===== config.mk =====
export PLATFORM = asap7
export DESIGN_NAME = mem_access_scheduler
export DESIGN_NICKNAME = d
export VERILOG_FILES = /design/src/rtl/mem_access_scheduler.sv
export SDC_FILE = /design/constraint.sdc
export NUM_CORES = 1
export LEC_CHECK = 0
export BUFFER_PORTS_ARGS = -buffer_cell BUFx3_ASAP7_75t_R
export CORE_MARGIN = 1
export CORE_UTILIZATION = 45
export CORNER = TC
export CTS_CLUSTER_SIZE = 16
export DETAILED_ROUTE_END_ITERATION = 10
export PLACE_DENSITY = 0.74
export SLEW_MARGIN = 5
export SYNTH_ARGS = -nofsm -noshare
export SYNTH_HDL_FRONTEND = slang
export SYNTH_SLANG_ARGS = --single-unit

===== constraint.sdc =====
# times in ps, capacitances in fF
create_clock -name CLK -period 330 [get_ports CLK]
set_input_delay 49.5 -clock CLK [delete_from_list [all_inputs] [get_ports CLK]]
set_output_delay 49.5 -clock CLK [all_outputs]
set_load 0.5 [all_outputs]

===== src/rtl/mem_access_scheduler.sv =====
// Schedules MEM-stage data accesses against RAM1/RAM2/serial port: freezes the
// instruction port for RAM2 data accesses and stalls the pipeline meanwhile.
// Optional serial-port readiness wait enabled by `MEM_SCHED_UART_WAIT_EN.
module mem_access_scheduler #(
  parameter int unsigned FREEZE_CYCLES = 1,
  parameter int unsigned UART_TIMEOUT  = 1023
) (
  input  logic        CLK,
  input  logic        RST,
  input  logic [1:0]  memRead,
  input  logic [1:0]  memWrite,
  input  logic [15:0] memAddress,
  input  logic        tbre,
  input  logic        tsre,
  input  logic        data_ready,
  output logic        freeze,
  output logic        stall,
  output logic        illegalAccess,
  output logic        uartTimeout
);

  localparam int unsigned CNT_W = 16;
  localparam logic [15:0] PORT_DATA_ADDR = 16'hBF00;

  typedef enum logic [1:0] {
    IDLE      = 2'd0,
    FREEZE    = 2'd1,
    RELEASE   = 2'd2,
    UART_WAIT = 2'd3
  } state_e;

  state_e           state_q, state_d;
  logic [CNT_W-1:0] cnt_q, cnt_d;
  logic             illegal_q, illegal_d;
  logic             rd_c, wr_c, both_c, conflict_c, wait_c;
  logic             stall_c, uart_set_c;

  // Access and region decode
  assign rd_c       = ((memRead == 2'b01) || (memRead == 2'b10)) && (memWrite == 2'b00);
  assign wr_c       = ((memWrite == 2'b01) || (memWrite == 2'b10)) && (memRead == 2'b00);
  assign both_c     = (memRead != 2'b00) && (memWrite != 2'b00);
  assign conflict_c = (rd_c || wr_c) && !memAddress[15];

`ifdef MEM_SCHED_UART_WAIT_EN
  assign wait_c = (memAddress == PORT_DATA_ADDR) &&
                  ((wr_c && !(tbre && tsre)) || (rd_c && !data_ready));
`else
  assign wait_c = 1'b0;
`endif

  // Next-state, counter and stall decode
  always_comb begin
    state_d    = state_q;
    cnt_d      = cnt_q;
    illegal_d  = illegal_q || both_c;
    stall_c    = 1'b0;
    uart_set_c = 1'b0;
    case (state_q)
      IDLE: begin
        if (conflict_c) begin
          stall_c = 1'b1;
          state_d = FREEZE;
          cnt_d   = CNT_W'(FREEZE_CYCLES - 1);
        end else if (wait_c) begin
          stall_c = 1'b1;
          state_d = UART_WAIT;
          cnt_d   = '0;
        end
      end
      FREEZE: begin
        stall_c = 1'b1;
        if (cnt_q == '0) begin
          state_d = RELEASE;
        end else begin
          cnt_d = cnt_q - CNT_W'(1);
        end
      end
      RELEASE: begin
        state_d = IDLE;
      end
      UART_WAIT: begin
        if (!wait_c) begin
          state_d = IDLE;
        end else if (cnt_q == CNT_W'(UART_TIMEOUT)) begin
          uart_set_c = 1'b1;
          state_d    = IDLE;
        end else begin
          stall_c = 1'b1;
          cnt_d   = cnt_q + CNT_W'(1);
        end
      end
      default: begin
        state_d = IDLE;
      end
    endcase
  end

  always_ff @(posedge CLK or posedge RST) begin
    if (RST) begin
      state_q   <= IDLE;
      cnt_q     <= '0;
      illegal_q <= 1'b0;
    end else begin
      state_q   <= state_d;
      cnt_q     <= cnt_d;
      illegal_q <= illegal_d;
    end
  end

`ifdef MEM_SCHED_UART_WAIT_EN
  logic uart_to_q, uart_to_d;

  assign uart_to_d = uart_to_q || uart_set_c;

  always_ff @(posedge CLK or posedge RST) begin
    if (RST) begin
      uart_to_q <= 1'b0;
    end else begin
      uart_to_q <= uart_to_d;
    end
  end

  assign uartTimeout = uart_to_q;
`else
  logic unused_c;
  assign unused_c    = ^{tbre, tsre, data_ready, memAddress[14:0], uart_set_c, PORT_DATA_ADDR};
  assign uartTimeout = 1'b0;
`endif

  // Reset gates stall so a held request cannot keep the pipeline frozen
  assign stall         = stall_c && !RST;
  assign freeze        = (state_q == FREEZE);
  assign illegalAccess = illegal_q;

endmodule


* Yosys cells after proc, flatten, opt, wreduce, memory -nomap -nowiden
Cells that the tools add are included.
** Operators by class
- Add/sub/neg operators :: 1
- Multipliers :: 0
- Div/mod/pow operators :: 0
- Magnitude comparators :: 0
- Equality and inequality tests :: 10
- Shift operators :: 0
- Muxes and demuxes :: 8
- Bitwise operators :: 0
- Reductions and logical operators :: 21
** Operator list (number)
- $mux 16 :: 2
- $pmux 16 s2 :: 1
- $logic_not 16->1 :: 1
- $sub 16x1->16 const B :: 1
- $eq 2x2->1 const B :: 4
- $eq 2x1->1 const B :: 3
- $logic_not 2->1 :: 3
- $pmux 2 s3 :: 1
- $reduce_bool 2->1 :: 3
- $logic_and 1x1->1 :: 5
- $logic_or 1x1->1 :: 4
- $mux 2 :: 2
- $ne 2x2->1 const B :: 2
- $reduce_and 3->1 :: 1
- $logic_not 1->1 :: 2
- $ne 2x1->1 const B :: 1
- $pmux 1 s2 :: 1
- $reduce_and 2->1 :: 1
- $reduce_or 2->1 :: 1
- $mux 1 :: 1
** Word-level totals
- Register bits after elaboration :: 19
- Bits in latches :: 0
- Bits in writable memories :: 0
- Bits in read-only memories :: 0
- Input port bits :: 25
- Memories kept :: 0

* Longest topological paths before layout
Gate-level depths: netlist (run 1).
- Depth in word-level cells :: 8
- Gate-level depth with buffers :: 7
- Depth with buffers taken out :: 5

* Least setup slack after synthesis (run 1)
OpenSTA, ideal clock, no wires.
- Path type :: reg-to-reg
- Start point :: reg cnt_q[3]
- End point :: reg cnt_q[9]
- Library setup time :: 19.1 ps
- Data arrival time :: 261.0 ps
- Data required time :: 310.9 ps
- Slack :: 49.9 ps
- Cell stages (with the launch flop) :: 7
- Clock period less this slack :: 280.1 ps
- Cells stage by stage :: DFFASRHQNx1 AND5x2 AND4x2 OAI22x1 BUFx12f OAI21x1 AO22x2
** Between the ends
- Longest elaborated chain between the ends :: 3
- Elaborated cells on any way between the ends :: 6
- Classes of those cells :: 1 x add/sub; 1 x eq/ne; 2 x mux; 2 x reduce/logical
** Ends and longest elaborated chain
- from (decl) :: line 33 : logic [CNT_W-1:0] cnt_q, cnt_d;
- from (signal assigned) :: line 105 : cnt_q <= cnt_d;
- $sub 16x1->16 / $logic_not 16->1 (equally long branches) :: line 75, 72
- $mux 16 / $ne 2x2->1 (equally long branches)
- $pmux 16 s2 / $reduce_and 3->1 (equally long branches)
Parallel ways exist; a longest one is shown, timed or not. The select of a mux whose other input is x is not followed.
A chain may end at the register's enable or synchronous reset.

* Worst setup path in the final report (run 1)
Ends and elaborated chain as after synthesis.

==> report_table.html, run 1 <==
<table>
<tr><th>Metric</th><th>Value</th></tr>
<tr><th colspan="2">Outcome</th></tr>
<tr><td>Outcome</td><td>complete, no violations</td></tr>
<tr><th colspan="2">Placement</th></tr>
<tr><td>Post-detailed-placement half-perimeter wirelength</td><td>206 µm</td></tr>
<tr><td>Last weighted congestion value of the routability-driven placer</td><td>0.475</td></tr>
<tr><td>Placed cell count</td><td>179</td></tr>
<tr><td>Dpl cell area</td><td>18.7 µm²</td></tr>
<tr><td>IO Port Bufs</td><td>9</td></tr>
<tr><th colspan="2">Floorplanning</th></tr>
<tr><td>Placeable core region</td><td>33.7 µm²</td></tr>
<tr><td>Total Die Area</td><td>63.7 µm²</td></tr>
<tr><td>Die Wd</td><td>7.98 µm</td></tr>
<tr><td>Effective utilization at floorplan</td><td>47.8%</td></tr>
<tr><td>Floorplan row count</td><td>21</td></tr>
<tr><td>Height of the die</td><td>7.98 µm</td></tr>
<tr><td>Ports</td><td>29</td></tr>
<tr><th colspan="2">Pwr</th></tr>
<tr><td>Sequential share of power</td><td>51.2%</td></tr>
<tr><td>Internal cell power</td><td>0.0000586 W</td></tr>
<tr><td>Power share of the clock group</td><td>40.0%</td></tr>
<tr><td>Sw power</td><td>0.0000255 W</td></tr>
<tr><td>Logic pwr share</td><td>8.8%</td></tr>
<tr><td>Highest ir drop seen on vdd</td><td>0.00131 V</td></tr>
<tr><td>Leakage component of the power</td><td>16.4 nW</td></tr>
<tr><td>Ratio of total power to cell area</td><td>4430 mW/mm²</td></tr>
<tr><td>Fraction of power spent switching nets</td><td>30.3%</td></tr>
<tr><th colspan="2">Worst hold path</th></tr>
<tr><td>Type of the worst min-delay path</td><td>input port to async pin</td></tr>
<tr><th colspan="2">Route</th></tr>
<tr><td>Number of routed nets with antenna violations</td><td>0</td></tr>
<tr><td>DRC violations left</td><td>0</td></tr>
<tr><td>Initial detailed-routing violation count</td><td>10</td></tr>
<tr><td>Detail-routed net length per standard cell</td><td>1.51 µm</td></tr>
<tr><td>Wire length after detailed routing</td><td>276 µm</td></tr>
<tr><td>Avg Vias per Cell</td><td>6.06</td></tr>
<tr><td>Overall via count from detail_route</td><td>1109</td></tr>
<tr><td>Number of search-and-repair iterations in the first detailed-routing pass</td><td>2</td></tr>
<tr><th colspan="2">Run</th></tr>
<tr><td>Number of maximum-capacitance constraint violations</td><td>0</td></tr>
<tr><th colspan="2">Worst setup path</th></tr>
<tr><td>Endpoint class of the critical path</td><td>flop</td></tr>
<tr><td>Worst flop-to-flop path startpoint</td><td>cnt_q[3]</td></tr>
<tr><td>Type of element launching the critical path</td><td>flop</td></tr>
<tr><td>Worst Path Class, Setup</td><td>flop to flop</td></tr>
<tr><td>FF-to-FF setup slack</td><td>29 ps</td></tr>
<tr><td>Crit path required time</td><td>361 ps</td></tr>
<tr><td>Critical Path AT</td><td>332 ps</td></tr>
<tr><td>Maximum fanout count along the critical path</td><td>8</td></tr>
<tr><td>R2r endpoint</td><td>cnt_q[9]</td></tr>
<tr><td>Depth of the worst register-to-register path</td><td>6</td></tr>
<tr><th colspan="2">CTS</th></tr>
<tr><td>Quantity of hold-fixing buffers added after cts</td><td>0</td></tr>
<tr><td>Number of H-tree levels</td><td>1</td></tr>
<tr><td>Skew-Pair Late Insertion Delay</td><td>46 ps</td></tr>
<tr><td>Number of sinks driven by the clock tree</td><td>19</td></tr>
<tr><td>Clock-pin slew of the registers on the worst-case setup and hold paths</td><td>33 ps</td></tr>
<tr><td>TritonCTS clock tree</td><td>done</td></tr>
<tr><td>Number of resized instances in the post-cts repair step</td><td>0</td></tr>
<tr><td>Clock Tree Root</td><td>BUFx2</td></tr>
<tr><td>Setup repair bufs after CTS</td><td>0</td></tr>
<tr><td>Total CTS buffers</td><td>3</td></tr>
<tr><td>Max Buffers Root-to-Sink</td><td>2</td></tr>
<tr><th colspan="2">Final layout</th></tr>
<tr><td>Post-route cell area</td><td>19.0 µm²</td></tr>
<tr><td>Ratio of cells with drive above 1 in the final layout</td><td>27.7%</td></tr>
<tr><td>FILL cells</td><td>193</td></tr>
<tr><td>Area overhead of the layout relative to synthesis</td><td>17.8%</td></tr>
<tr><td>Final standard cell utilization of the core</td><td>56.3%</td></tr>
<tr><td>Commonest non-fill, non-tap cells in the layout</td><td>19 x DFFASRHQNx1, 19 x TIEHIx1, 15 x INVx1</td></tr>
<tr><td>Post-layout instance count excluding filler cells</td><td>183</td></tr>
<tr><td>Number of diodes</td><td>0</td></tr>
<tr><td>Layout net count</td><td>167</td></tr>
<tr><th colspan="2">Timing</th></tr>
<tr><td>Setup repair after global routing missed its margin</td><td>no</td></tr>
<tr><td>Clock tree skew after final layout</td><td>3.91 ps</td></tr>
<tr><td>Count of endpoints failing setup in the final report</td><td>0</td></tr>
<tr><td>Fraction of the cycle the final worst path needs</td><td>91.2%</td></tr>
<tr><td>Crit path time final</td><td>301 ps</td></tr>
<tr><td>Setup TNS</td><td>0 ps</td></tr>
<tr><td>F_max</td><td>3320 MHz</td></tr>
<tr><td>Least-Margin Pin Slew</td><td>161 ps</td></tr>
<tr><td>Max Slew Vio Count</td><td>0</td></tr>
<tr><td>Number of endpoints with negative hold slack in the final report</td><td>0</td></tr>
<tr><td>Worst slew slack as a fraction of its limit</td><td>49.7%</td></tr>
<tr><th colspan="2">GRT</th></tr>
<tr><td>GRT M4 Usage</td><td>0.951%</td></tr>
<tr><td>Via count of the first global-routing pass</td><td>1093</td></tr>
<tr><td>Most used routing layer in global routing</td><td>M2</td></tr>
<tr><td>Total routing resource utilization after global routing</td><td>5.55%</td></tr>
<tr><td>GR Util M2</td><td>12.0%</td></tr>
<tr><td>Global-route wire length before repair</td><td>469 µm</td></tr>
<tr><td>Maximum number of pins on one net before global-route repair</td><td>20</td></tr>
<tr><td>Overflow after GRT</td><td>0</td></tr>
<tr><td>Global Route M3 Usage</td><td>11.3%</td></tr>
<tr><th colspan="2">Synthesis</th></tr>
<tr><td>Distinct cell type count after synthesis</td><td>29</td></tr>
<tr><td>Post-synthesis register bit count</td><td>19</td></tr>
<tr><td>Post-synthesis cell area</td><td>16.1 µm²</td></tr>
<tr><td>Post-synthesis average cell area</td><td>0.146 µm²</td></tr>
<tr><td>Cell types with the largest area share after synthesis</td><td>DFFASRHQNx1 45%, OAI21x1 8.0%, AND3x1 6.0%</td></tr>
<tr><td>Synth Warn #</td><td>1</td></tr>
<tr><td>Post-synth top area cell</td><td>DFFASRHQNx1</td></tr>
<tr><td>Sequential share of the synthesized area</td><td>44.7%</td></tr>
<tr><td>Synthesized instance count</td><td>110</td></tr>
<tr><td>Synth top area share</td><td>44.7%</td></tr>
</table>
[power groups by stage]
stage          clock network, W  registers (W)   logic (W)
2_1_floorplan                 0      0.0000447  0.00000493
3_3_place_gp                  0      0.0000447  0.00000731
3_5_place_dp                  0      0.0000447  0.00000741
4_1_cts               0.0000339      0.0000431  0.00000742
5_1_grt               0.0000358      0.0000430  0.00000788
6_report              0.0000336      0.0000431  0.00000742
[layer usage]
layer | vias to the layer above | wire length (µm)
M7 | - | 0
M6 | 0 | 0
M5 | 0 | 16
M4 | 15 | 14
M3 | 50 | 142
M2 | 624 | 102
M1 | 420 | -
[final cells by class]
type	count	area, µm²	share of cell area [%]
well taps	42	1.22	6.46
tie cells	20	0.875	4.61
repair buffers	13	1.20	6.30
multi-input cells	70	7.52	39.7
flip-flops and latches	19	7.20	38.0
clock buffers	4	0.292	1.54
inverters	15	0.656	3.46
[Yosys cell counts, drive strengths merged]
library cell	n
AND2	5
AND3	11
AND4	3
AND5	2
AO21	12
AO22	4
AOI21	2
BUF	4
DFFASRHQN	19
INV	15
NAND2	4
NOR2	2
OA21	3
OA211	1
OA22	1
OAI21	11
OAI22	3
OR2	3
OR3	1
TIEHI	1
TIELO	1
XNOR2	2
[per-stage QoR]
stage | total power (W) | setup slack [ps] | hold WS, ps
after floorplan | 0.0000496 | 49.9 | 59.9
after global placement | 0.0000520 | 36.3 | 62.7
after detailed placement | 0.0000521 | 35.9 | 63.6
after CTS | 0.0000844 | 29.5 | 38.7
after global routing | 0.0000867 | 21.1 | 39.2
final | 0.0000841 | 28.9 | 37.5
[flip-flops by register name, summed over array words and instances, names as in the netlist]
signal,cells
cnt_q,16
illegalAccess,1
state_q,2
[worst max path at each step]
stage	startpoint	endpoint	depth (start not counted)
finish	cnt_q[3]	cnt_q[9]	6
floorplan	cnt_q[3]	cnt_q[9]	6
detailed placement	cnt_q[12]	cnt_q[9]	6
CTS	cnt_q[3]	cnt_q[9]	6
global placement	cnt_q[3]	cnt_q[9]	6
global route	cnt_q[3]	cnt_q[9]	6
[worst max-delay path, cell delays in order, from the launching register on]
cell and delay [ps]:
DFFASRHQNx1 77, AND5x2 48, AND4x2 42, OAI22x1 39, BUFx6f 40, OAI21x1 10
AO22x2 25
[cells by family after synthesis]
group,count (synthesis),synth area share [%]
simple gates,31,18.8
compound gates,37,25.9
buf+inv,19,7.97
flops,19,44.7
xor+xnor,2,1.99
other cells,2,0.543
No activity file was read; power rests on OpenSTA's default activity.
==> inputs of run 2 (changes only) <==
--- a/config.mk
+++ b/config.mk
@@ -5,13 +5,14 @@
 export SDC_FILE = /design/constraint.sdc
 export NUM_CORES = 1
 export LEC_CHECK = 0
+export ABC_AREA = 1
 export BUFFER_PORTS_ARGS = -buffer_cell BUFx3_ASAP7_75t_R
 export CORE_MARGIN = 1
 export CORE_UTILIZATION = 45
 export CORNER = TC
 export CTS_CLUSTER_SIZE = 16
 export DETAILED_ROUTE_END_ITERATION = 10
-export PLACE_DENSITY = 0.74
+export PLACE_DENSITY = 0.72
 export SLEW_MARGIN = 5
 export SYNTH_ARGS = -nofsm -noshare
 export SYNTH_HDL_FRONTEND = slang
==> constraint.sdc (replaced) <==
# times in ps, capacitances in fF
create_clock -name CLK -period 390 [get_ports CLK]
set_input_delay 58.5 -clock CLK [delete_from_list [all_inputs] [get_ports CLK]]
set_output_delay 58.5 -clock CLK [all_outputs]
set_load 0.5 [all_outputs]
==> run 2 against run 1 <==
Worst setup slack improved by 31 ps. Largest cell class unchanged. Clock power fell by 16%. Final cell count rose by 22%. Worst hold slack got worse by 6.2 ps. Largest power group unchanged. Via count rose by 8.3%.
==> report_table.html, run 2 <==
<table>
<tr><th>Metric</th><th>Value</th></tr>
<tr><th colspan="2">Synthesis</th></tr>
<tr><td>Distinct cell type count after synthesis</td><td>21</td></tr>
<tr><td>Post-synthesis cell area</td><td>19.7 µm²</td></tr>
<tr><td>Primary FF master, synth</td><td>DFFASRHQNx1</td></tr>
<tr><td>Post-synthesis register bit count</td><td>19</td></tr>
<tr><td>Synthesized instance count</td><td>146</td></tr>
<tr><td>Proportion of synthesized flip-flops having asynchronous set or reset</td><td>100%</td></tr>
<tr><td>Post-synth top area cell</td><td>DFFASRHQNx1</td></tr>
<tr><td>Cell types with the largest area share after synthesis</td><td>DFFASRHQNx1 37%, NAND2x1 14%, OAI21x1 13%</td></tr>
<tr><td>Sequential share of the synthesized area</td><td>36.5%</td></tr>
<tr><td>Synth top area share</td><td>36.5%</td></tr>
<tr><td>Post-synthesis average cell area</td><td>0.135 µm²</td></tr>
<tr><td>Synth Warn #</td><td>1</td></tr>
<tr><td>Most numerous cell types in the synthesized netlist</td><td>32 x NAND2x1, 22 x OAI21x1, 19 x DFFASRHQNx1, 18 x INVx1, 13 x NOR2x1</td></tr>
<tr><td>Most common cell in the synthesized netlist</td><td>NAND2x1</td></tr>
<tr><th colspan="2">Pwr</th></tr>
<tr><td>Ratio of total power to cell area</td><td>3470 mW/mm²</td></tr>
<tr><td>Highest ir drop seen on vdd</td><td>0.000850 V</td></tr>
<tr><td>Leakage component of the power</td><td>18.0 nW</td></tr>
<tr><th colspan="2">Timing</th></tr>
<tr><td>Number of endpoints with negative hold slack in the final report</td><td>0</td></tr>
<tr><td>Minimum setup slack in the final design</td><td>60.0 ps</td></tr>
<tr><td>F_max</td><td>3030 MHz</td></tr>
<tr><td>Setup repair after global routing missed its margin</td><td>no</td></tr>
<tr><td>Worst slew slack as a fraction of its limit</td><td>69.5%</td></tr>
<tr><td>Setup TNS</td><td>0 ps</td></tr>
<tr><td>Count of endpoints failing setup in the final report</td><td>0</td></tr>
<tr><td>Clock tree skew after final layout</td><td>4.05 ps</td></tr>
<tr><td>Max Slew Vio Count</td><td>0</td></tr>
<tr><td>Crit path time final</td><td>330 ps</td></tr>
<tr><td>Least-Margin Pin Slew</td><td>97.7 ps</td></tr>
<tr><td>Fraction of the cycle the final worst path needs</td><td>84.6%</td></tr>
<tr><th colspan="2">CTS</th></tr>
<tr><td>Skew-Pair Late Insertion Delay</td><td>46 ps</td></tr>
<tr><td>Number of sinks driven by the clock tree</td><td>19</td></tr>
<tr><td>Quantity of hold-fixing buffers added after cts</td><td>0</td></tr>
<tr><td>Setup repair bufs after CTS</td><td>0</td></tr>
<tr><td>Clock Tree Root</td><td>BUFx2</td></tr>
<tr><td>Total CTS buffers</td><td>3</td></tr>
<tr><td>Number of H-tree levels</td><td>1</td></tr>
<tr><td>Number of resized instances in the post-cts repair step</td><td>0</td></tr>
<tr><td>Clock-pin slew of the registers on the worst-case setup and hold paths</td><td>32 ps</td></tr>
<tr><td>TritonCTS clock tree</td><td>done</td></tr>
<tr><td>Max Buffers Root-to-Sink</td><td>2</td></tr>
<tr><th colspan="2">Route</th></tr>
<tr><td>Wire length after detailed routing</td><td>290 µm</td></tr>
<tr><td>Initial detailed-routing violation count</td><td>13</td></tr>
<tr><td>Number of routed nets with antenna violations</td><td>0</td></tr>
<tr><td>Number of search-and-repair iterations in the first detailed-routing pass</td><td>3</td></tr>
<tr><td>DRC violations left</td><td>0</td></tr>
<tr><td>Avg Vias per Cell</td><td>5.39</td></tr>
<tr><td>Overall via count from detail_route</td><td>1201</td></tr>
<tr><td>Detail-routed net length per standard cell</td><td>1.30 µm</td></tr>
<tr><th colspan="2">GRT</th></tr>
<tr><td>Maximum number of pins on one net before global-route repair</td><td>21</td></tr>
<tr><td>Total routing resource utilization after global routing</td><td>5.26%</td></tr>
<tr><td>Via count of the first global-routing pass</td><td>1203</td></tr>
<tr><td>Global-route wire length before repair</td><td>510 µm</td></tr>
<tr><td>GR Util M2</td><td>10.9%</td></tr>
<tr><td>Most used routing layer in global routing</td><td>M3</td></tr>
<tr><td>GRT M4 Usage</td><td>1.47%</td></tr>
<tr><td>Overflow after GRT</td><td>0</td></tr>
<tr><td>Global Route M3 Usage</td><td>11.6%</td></tr>
<tr><th colspan="2">Placement</th></tr>
<tr><td>Last weighted congestion value of the routability-driven placer</td><td>0.503</td></tr>
<tr><td>Placed cell count</td><td>219</td></tr>
<tr><td>Post-detailed-placement half-perimeter wirelength</td><td>236 µm</td></tr>
<tr><td>IO Port Bufs</td><td>9</td></tr>
<tr><td>Worst setup timing slack at the placement stage</td><td>82.1 ps</td></tr>
<tr><th colspan="2">Final layout</th></tr>
<tr><td>Most frequent standard cell in the layout excluding fill and tap cells</td><td>NAND2x1</td></tr>
<tr><td>Commonest non-fill, non-tap cells in the layout</td><td>32 x NAND2x1, 22 x OAI21x1, 19 x DFFASRHQNx1, 19 x TIEHIx1, 18 x INVx1</td></tr>
<tr><td>Layout net count</td><td>201</td></tr>
<tr><td>Top reg by flops</td><td>cnt_q</td></tr>
<tr><td>FILL cells</td><td>240</td></tr>
<tr><td>Ratio of cells with drive above 1 in the final layout</td><td>20.6%</td></tr>
<tr><td>Number of diodes</td><td>0</td></tr>
<tr><td>Flip-flop count of the largest register, all copies and words added</td><td>16</td></tr>
<tr><td>Area overhead of the layout relative to synthesis</td><td>14.6%</td></tr>
<tr><td>Post-layout instance count excluding filler cells</td><td>223</td></tr>
<tr><th colspan="2">Floorplanning</th></tr>
<tr><td>Placeable core region</td><td>42.7 µm²</td></tr>
<tr><td>Effective utilization at floorplan</td><td>46.2%</td></tr>
<tr><td>Total Die Area</td><td>74.3 µm²</td></tr>
<tr><td>Ports</td><td>29</td></tr>
<tr><td>Height of the die</td><td>8.62 µm</td></tr>
<tr><td>Floorplan row count</td><td>24</td></tr>
<tr><td>Die Wd</td><td>8.62 µm</td></tr>
<tr><th colspan="2">Worst setup path</th></tr>
<tr><td>Maximum fanout count along the critical path</td><td>2</td></tr>
<tr><td>Critical Path AT</td><td>272 ps</td></tr>
<tr><td>Endpoint class of the critical path</td><td>output pin</td></tr>
<tr><td>Crit path required time</td><td>332 ps</td></tr>
<tr><td>Type of element launching the critical path</td><td>flop</td></tr>
<tr><td>Worst Path Class, Setup</td><td>flop to output pin</td></tr>
<tr><th colspan="2">Worst hold path</th></tr>
<tr><td>Type of the worst min-delay path</td><td>input port to async pin</td></tr>
<tr><th colspan="2">Run</th></tr>
<tr><td>Number of maximum-capacitance constraint violations</td><td>0</td></tr>
<tr><th colspan="2">Outcome</th></tr>
<tr><td>Outcome</td><td>complete, no violations</td></tr>
</table>
run 2: worst paths after layout:
path | from | to | slack [ps] | cells after the start
min in group CLK | memRead[1] | illegalAccess | 34 | 3
max | state_q[0] | stall | 60 | 9
max in group asynchronous | RST | cnt_q[12] | 338 | 3
min reg2reg | illegalAccess | illegalAccess | 55 | 1
max reg2reg | cnt_q[0] | cnt_q[3] | 78 | 7
min | RST | cnt_q[0] | 31 | 3
run 2: cell families after synthesis:
logic type / count (synthesis) / synth area share [%]
buffers and inverters: 23 / 7.32
and+or+nand+nor: 64 / 31.7
other: 2 / 0.443
DFF: 19 / 36.5
AOI/OAI and AO/OA: 31 / 18.3
xor gates and xnor gates: 7 / 5.69
run 2: area by class of cell:
type / instances / area, µm² / area share [%]
flip-flops and latches: 19 / 7.20 / 31.9
clock buffers: 4 / 0.292 / 1.29
multi-input cells: 102 / 11.0 / 48.6
inverters: 18 / 0.787 / 3.48
tie cells: 20 / 0.875 / 3.87
well taps: 48 / 1.40 / 6.19
repair buffers: 12 / 1.05 / 4.65
run 2: per-layer routing:
layer  routed length [µm]  vias to the layer above
M2                    111                      663
M4                     20                        5
M6                      0                        0
M1                      -                      490
M5                      4                        0
M7                      0                        -
M3                    154                       43
run 2: critical path: stages, from the launching register on:
cell and delay, ps:
DFFASRHQNx1 66, AND2x2 28, INVx1 16, NOR2x1 14, NAND2x1 13, NOR2x1 16
INVx1 18, NAND2x1 14, AND2x2 22, BUFx3 17
run 2: power breakdown:
| part | internal [W] | switching [W] |
|---|---|---|
| logic | 0.00000257 | 0.00000413 |
| clock network | 0.0000105 | 0.0000177 |
| registers | 0.0000435 | 0 |
run 2: stage by stage:
stage / instance area, µm² / total power (W) / hold slack [ps] / util [%]
CTS: 22.6 / 0.0000784 / 31.3 / 52.9
floorplan: 20.5 / 0.0000491 / 53.9 / -
finish: 22.6 / 0.0000784 / 31.3 / 52.9
global placement: 22.3 / 0.0000516 / 55.7 / 52.3
global route: 22.6 / 0.0000806 / 31.9 / 52.9
detailed placement: 22.3 / 0.0000517 / 56.0 / 52.3
==> inputs of run 3 (changes only) <==
--- a/config.mk
+++ b/config.mk
@@ -12,7 +12,7 @@
 export CORNER = TC
 export CTS_CLUSTER_SIZE = 16
 export DETAILED_ROUTE_END_ITERATION = 10
-export PLACE_DENSITY = 0.72
+export PLACE_DENSITY = 0.75
 export SLEW_MARGIN = 5
 export SYNTH_ARGS = -nofsm -noshare
 export SYNTH_HDL_FRONTEND = slang
==> constraint.sdc (replaced) <==
# times in ps, capacitances in fF
create_clock -name CLK -period 284 [get_ports CLK]
set_input_delay 42.6 -clock CLK [delete_from_list [all_inputs] [get_ports CLK]]
set_output_delay 42.6 -clock CLK [all_outputs]
set_load 0.5 [all_outputs]
==> run 3 against run 2 <==
The run now ends with setup timing unresolved. Sequential share of layout area is 2.5 points lower. Final area increased by 8.6%. Critical path depth stayed put. Count of clock-buffer cells in the layout is the same. Non-clock buffer count is 21 higher. Sequential cell count stayed put. Critical path type unchanged. Critical endpoint unchanged. Largest cell class unchanged. Highest routed layer unchanged.
==> report_table.html, run 3 (synthesis results as in run 2) <==
<table>
<tr><th>Metric</th><th>Value</th></tr>
<tr><th colspan="2">Timing</th></tr>
<tr><td>Count of endpoints failing setup in the final report</td><td>1</td></tr>
<tr><td>Smallest hold slack</td><td>17.9 ps</td></tr>
<tr><td>Setup repair after global routing missed its margin</td><td>yes</td></tr>
<tr><td>F_max</td><td>3390 MHz</td></tr>
<tr><td>Fraction of the cycle the final worst path needs</td><td>104%</td></tr>
<tr><td>Crit path time final</td><td>295 ps</td></tr>
<tr><td>Worst slew slack as a fraction of its limit</td><td>79.7%</td></tr>
<tr><td>Least-Margin Pin Slew</td><td>64.8 ps</td></tr>
<tr><td>Minimum setup slack in the final design</td><td>-10.7 ps</td></tr>
<tr><td>Max Slew Vio Count</td><td>0</td></tr>
<tr><td>Number of endpoints with negative hold slack in the final report</td><td>0</td></tr>
<tr><td>Clock tree skew after final layout</td><td>3.96 ps</td></tr>
<tr><th colspan="2">Final layout</th></tr>
<tr><td>Flip-flop count of the largest register, all copies and words added</td><td>16</td></tr>
<tr><td>Layout net count</td><td>222</td></tr>
<tr><td>Post-layout instance count excluding filler cells</td><td>244</td></tr>
<tr><td>Number of diodes</td><td>0</td></tr>
<tr><td>Area overhead of the layout relative to synthesis</td><td>24.5%</td></tr>
<tr><td>Top reg by flops</td><td>cnt_q</td></tr>
<tr><td>Ratio of cells with drive above 1 in the final layout</td><td>30.6%</td></tr>
<tr><td>FILL cells</td><td>220</td></tr>
<tr><td>Commonest non-fill, non-tap cells in the layout</td><td>32 x NAND2x1, 32 x BUFx3, 22 x OAI21x1</td></tr>
<tr><td>Post-route cell area</td><td>24.6 µm²</td></tr>
<tr><th colspan="2">Route</th></tr>
<tr><td>DRC violations left</td><td>0</td></tr>
<tr><td>Detail-routed net length per standard cell</td><td>1.30 µm</td></tr>
<tr><td>Number of routed nets with antenna violations</td><td>0</td></tr>
<tr><td>Number of search-and-repair iterations in the first detailed-routing pass</td><td>2</td></tr>
<tr><td>Initial detailed-routing violation count</td><td>12</td></tr>
<tr><td>Wire length after detailed routing</td><td>318 µm</td></tr>
<tr><td>Avg Vias per Cell</td><td>5.41</td></tr>
<tr><td>Overall via count from detail_route</td><td>1319</td></tr>
<tr><th colspan="2">Pwr</th></tr>
<tr><td>Highest ir drop seen on vdd</td><td>0.00132 V</td></tr>
<tr><td>Leakage component of the power</td><td>22.4 nW</td></tr>
<tr><td>Overall power consumption</td><td>0.000108 W</td></tr>
<tr><td>Ratio of total power to cell area</td><td>4410 mW/mm²</td></tr>
<tr><th colspan="2">CTS</th></tr>
<tr><td>Number of sinks driven by the clock tree</td><td>19</td></tr>
<tr><td>TritonCTS clock tree</td><td>done</td></tr>
<tr><td>Skew-Pair Late Insertion Delay</td><td>46 ps</td></tr>
<tr><td>Number of H-tree levels</td><td>1</td></tr>
<tr><td>Clock Tree Root</td><td>BUFx2</td></tr>
<tr><td>Max Buffers Root-to-Sink</td><td>2</td></tr>
<tr><td>Quantity of hold-fixing buffers added after cts</td><td>0</td></tr>
<tr><td>Total CTS buffers</td><td>3</td></tr>
<tr><td>Clock-pin slew of the registers on the worst-case setup and hold paths</td><td>33 ps</td></tr>
<tr><th colspan="2">Worst setup path</th></tr>
<tr><td>Longest individual stage delay on the worst path</td><td>64 ps</td></tr>
<tr><td>Type of element launching the critical path</td><td>flop</td></tr>
<tr><td>Worst Path Class, Setup</td><td>flop to output pin</td></tr>
<tr><td>Critical Path AT</td><td>252 ps</td></tr>
<tr><td>Maximum fanout count along the critical path</td><td>2</td></tr>
<tr><td>Endpoint class of the critical path</td><td>output pin</td></tr>
<tr><td>Buf+Inv Stages, Crit Path</td><td>3</td></tr>
<tr><td>Delay-heaviest family, CP</td><td>simple AND/OR/NAND/NOR gates</td></tr>
<tr><td>Crit path required time</td><td>241 ps</td></tr>
<tr><td>Highest-delay cell along the critical path</td><td>DFFASRHQNx1</td></tr>
<tr><td>List of cells traversed by the critical path</td><td>AND2x2 -&gt; INVx2 -&gt; NOR2x1 -&gt; NAND2x1 -&gt; NOR2x1 -&gt; INVx2 -&gt; NAND2x1 -&gt; AND2x2 -&gt; BUFx3</td></tr>
<tr><th colspan="2">Floorplanning</th></tr>
<tr><td>Effective utilization at floorplan</td><td>46.2%</td></tr>
<tr><td>Ports</td><td>29</td></tr>
<tr><td>Height of the die</td><td>8.62 µm</td></tr>
<tr><td>Total Die Area</td><td>74.3 µm²</td></tr>
<tr><td>Placeable core region</td><td>42.7 µm²</td></tr>
<tr><td>Die Wd</td><td>8.62 µm</td></tr>
<tr><td>Floorplan row count</td><td>24</td></tr>
<tr><th colspan="2">Worst hold path</th></tr>
<tr><td>Type of the worst min-delay path</td><td>input port to async pin</td></tr>
<tr><th colspan="2">Placement</th></tr>
<tr><td>Dpl cell area</td><td>23.6 µm²</td></tr>
<tr><td>Post-detailed-placement half-perimeter wirelength</td><td>254 µm</td></tr>
<tr><td>Last weighted congestion value of the routability-driven placer</td><td>0.481</td></tr>
<tr><td>Worst setup timing slack at the placement stage</td><td>4.68 ps</td></tr>
<tr><td>IO Port Bufs</td><td>9</td></tr>
<tr><td>Placed cell count</td><td>234</td></tr>
<tr><th colspan="2">GRT</th></tr>
<tr><td>Maximum number of pins on one net before global-route repair</td><td>20</td></tr>
<tr><td>Via count of the first global-routing pass</td><td>1291</td></tr>
<tr><td>Total routing resource utilization after global routing</td><td>5.59%</td></tr>
<tr><td>Overflow after GRT</td><td>0</td></tr>
<tr><td>Global-route wire length before repair</td><td>537 µm</td></tr>
<tr><th colspan="2">Outcome</th></tr>
<tr><td>Violations in the final reports</td><td>setup timing</td></tr>
<tr><td>Outcome</td><td>complete, but fails checks</td></tr>
<tr><th colspan="2">Run</th></tr>
<tr><td>Number of maximum-capacitance constraint violations</td><td>0</td></tr>
</table>
[run 3: cell types whose count changed in the layout (fill, tap and decap cells not counted)]
cell,change
BUFx3,+20
INVx1,-2
INVx2,+2
BUFx4f,+1
NOR2x1,-1
NOR2x2,+1
[run 3: layer usage]
layer / global-route usage, % / part of all wire, % / vias to the layer above / wire length (µm)
M7: 0 / 0 / - / 0
M6: 0 / 0 / 0 / 0
M5: 2.39 / 4.4 / 0 / 14
M4: 1.31 / 4.4 / 14 / 14
M3: 12.6 / 57 / 46 / 180
M2: 10.7 / 34 / 727 / 109
M1: - / - / 532 / -
[run 3: path summary, 6_finish.rpt]
| kind | slack, ps | start | depth (start not counted) | to |
|---|---|---|---|---|
| min in group CLK | 18 | memRead[1] | 3 | illegalAccess |
| min reg2reg | 55 | illegalAccess | 1 | illegalAccess |
| max | -11 | state_q[1] | 9 | stall |
| min | 18 | RST | 3 | cnt_q[15] |
| max reg2reg | 12 | cnt_q[2] | 8 | cnt_q[12] |
| max in group asynchronous | 242 | RST | 3 | cnt_q[13] |
[run 3: cell type report]
class	count	area, µm²	share of cell area [%]
clock buffers	4	0.292	1.19
well taps	48	1.40	5.70
repair buffers	33	2.92	11.9
tie cells	20	0.875	3.56
inverters	18	0.816	3.33
flip-flops and latches	19	7.20	29.3
multi-input cells	102	11.1	45.0
[run 3: stage by stage]
stage | util [%] | setup TNS (ps)
after detailed placement | 55.3 | 0
after CTS | 56.9 | -12.0
final | 57.5 | -10.7
after global placement | 55.3 | 0
after global routing | 57.5 | -21.3
after floorplan | - | 0
[run 3: power breakdown]
| part | switching [W] | total [W] | internal (W) |
|---|---|---|---|
| Clock | 0.0000251 | 0.0000395 | 0.0000144 |
| Sequential | 0 | 0.0000596 | 0.0000596 |
| Combinational | 0.00000573 | 0.00000927 | 0.00000352 |
| Total | 0.0000308 | 0.000108 | 0.0000776 |
[run 3: repair_timing]
| item | in CTS | in global routing |
|---|---|---|
| pin swaps | 2 | 3 |
| setup endpoints to repair | 1 | 10 |
| resized for setup | 2 | 2 |
| setup buffers | 4 | 2 |
[run 3: worst register-to-register path: stages, from the launching register on]
cell         delay, ps
DFFASRHQNx1         77
INVx1               26
NOR2x2              25
NAND2x2             29
NOR2x2              19
AOI21x1             19
BUFx4f              32
OAI21x1             18
OAI21x1             10
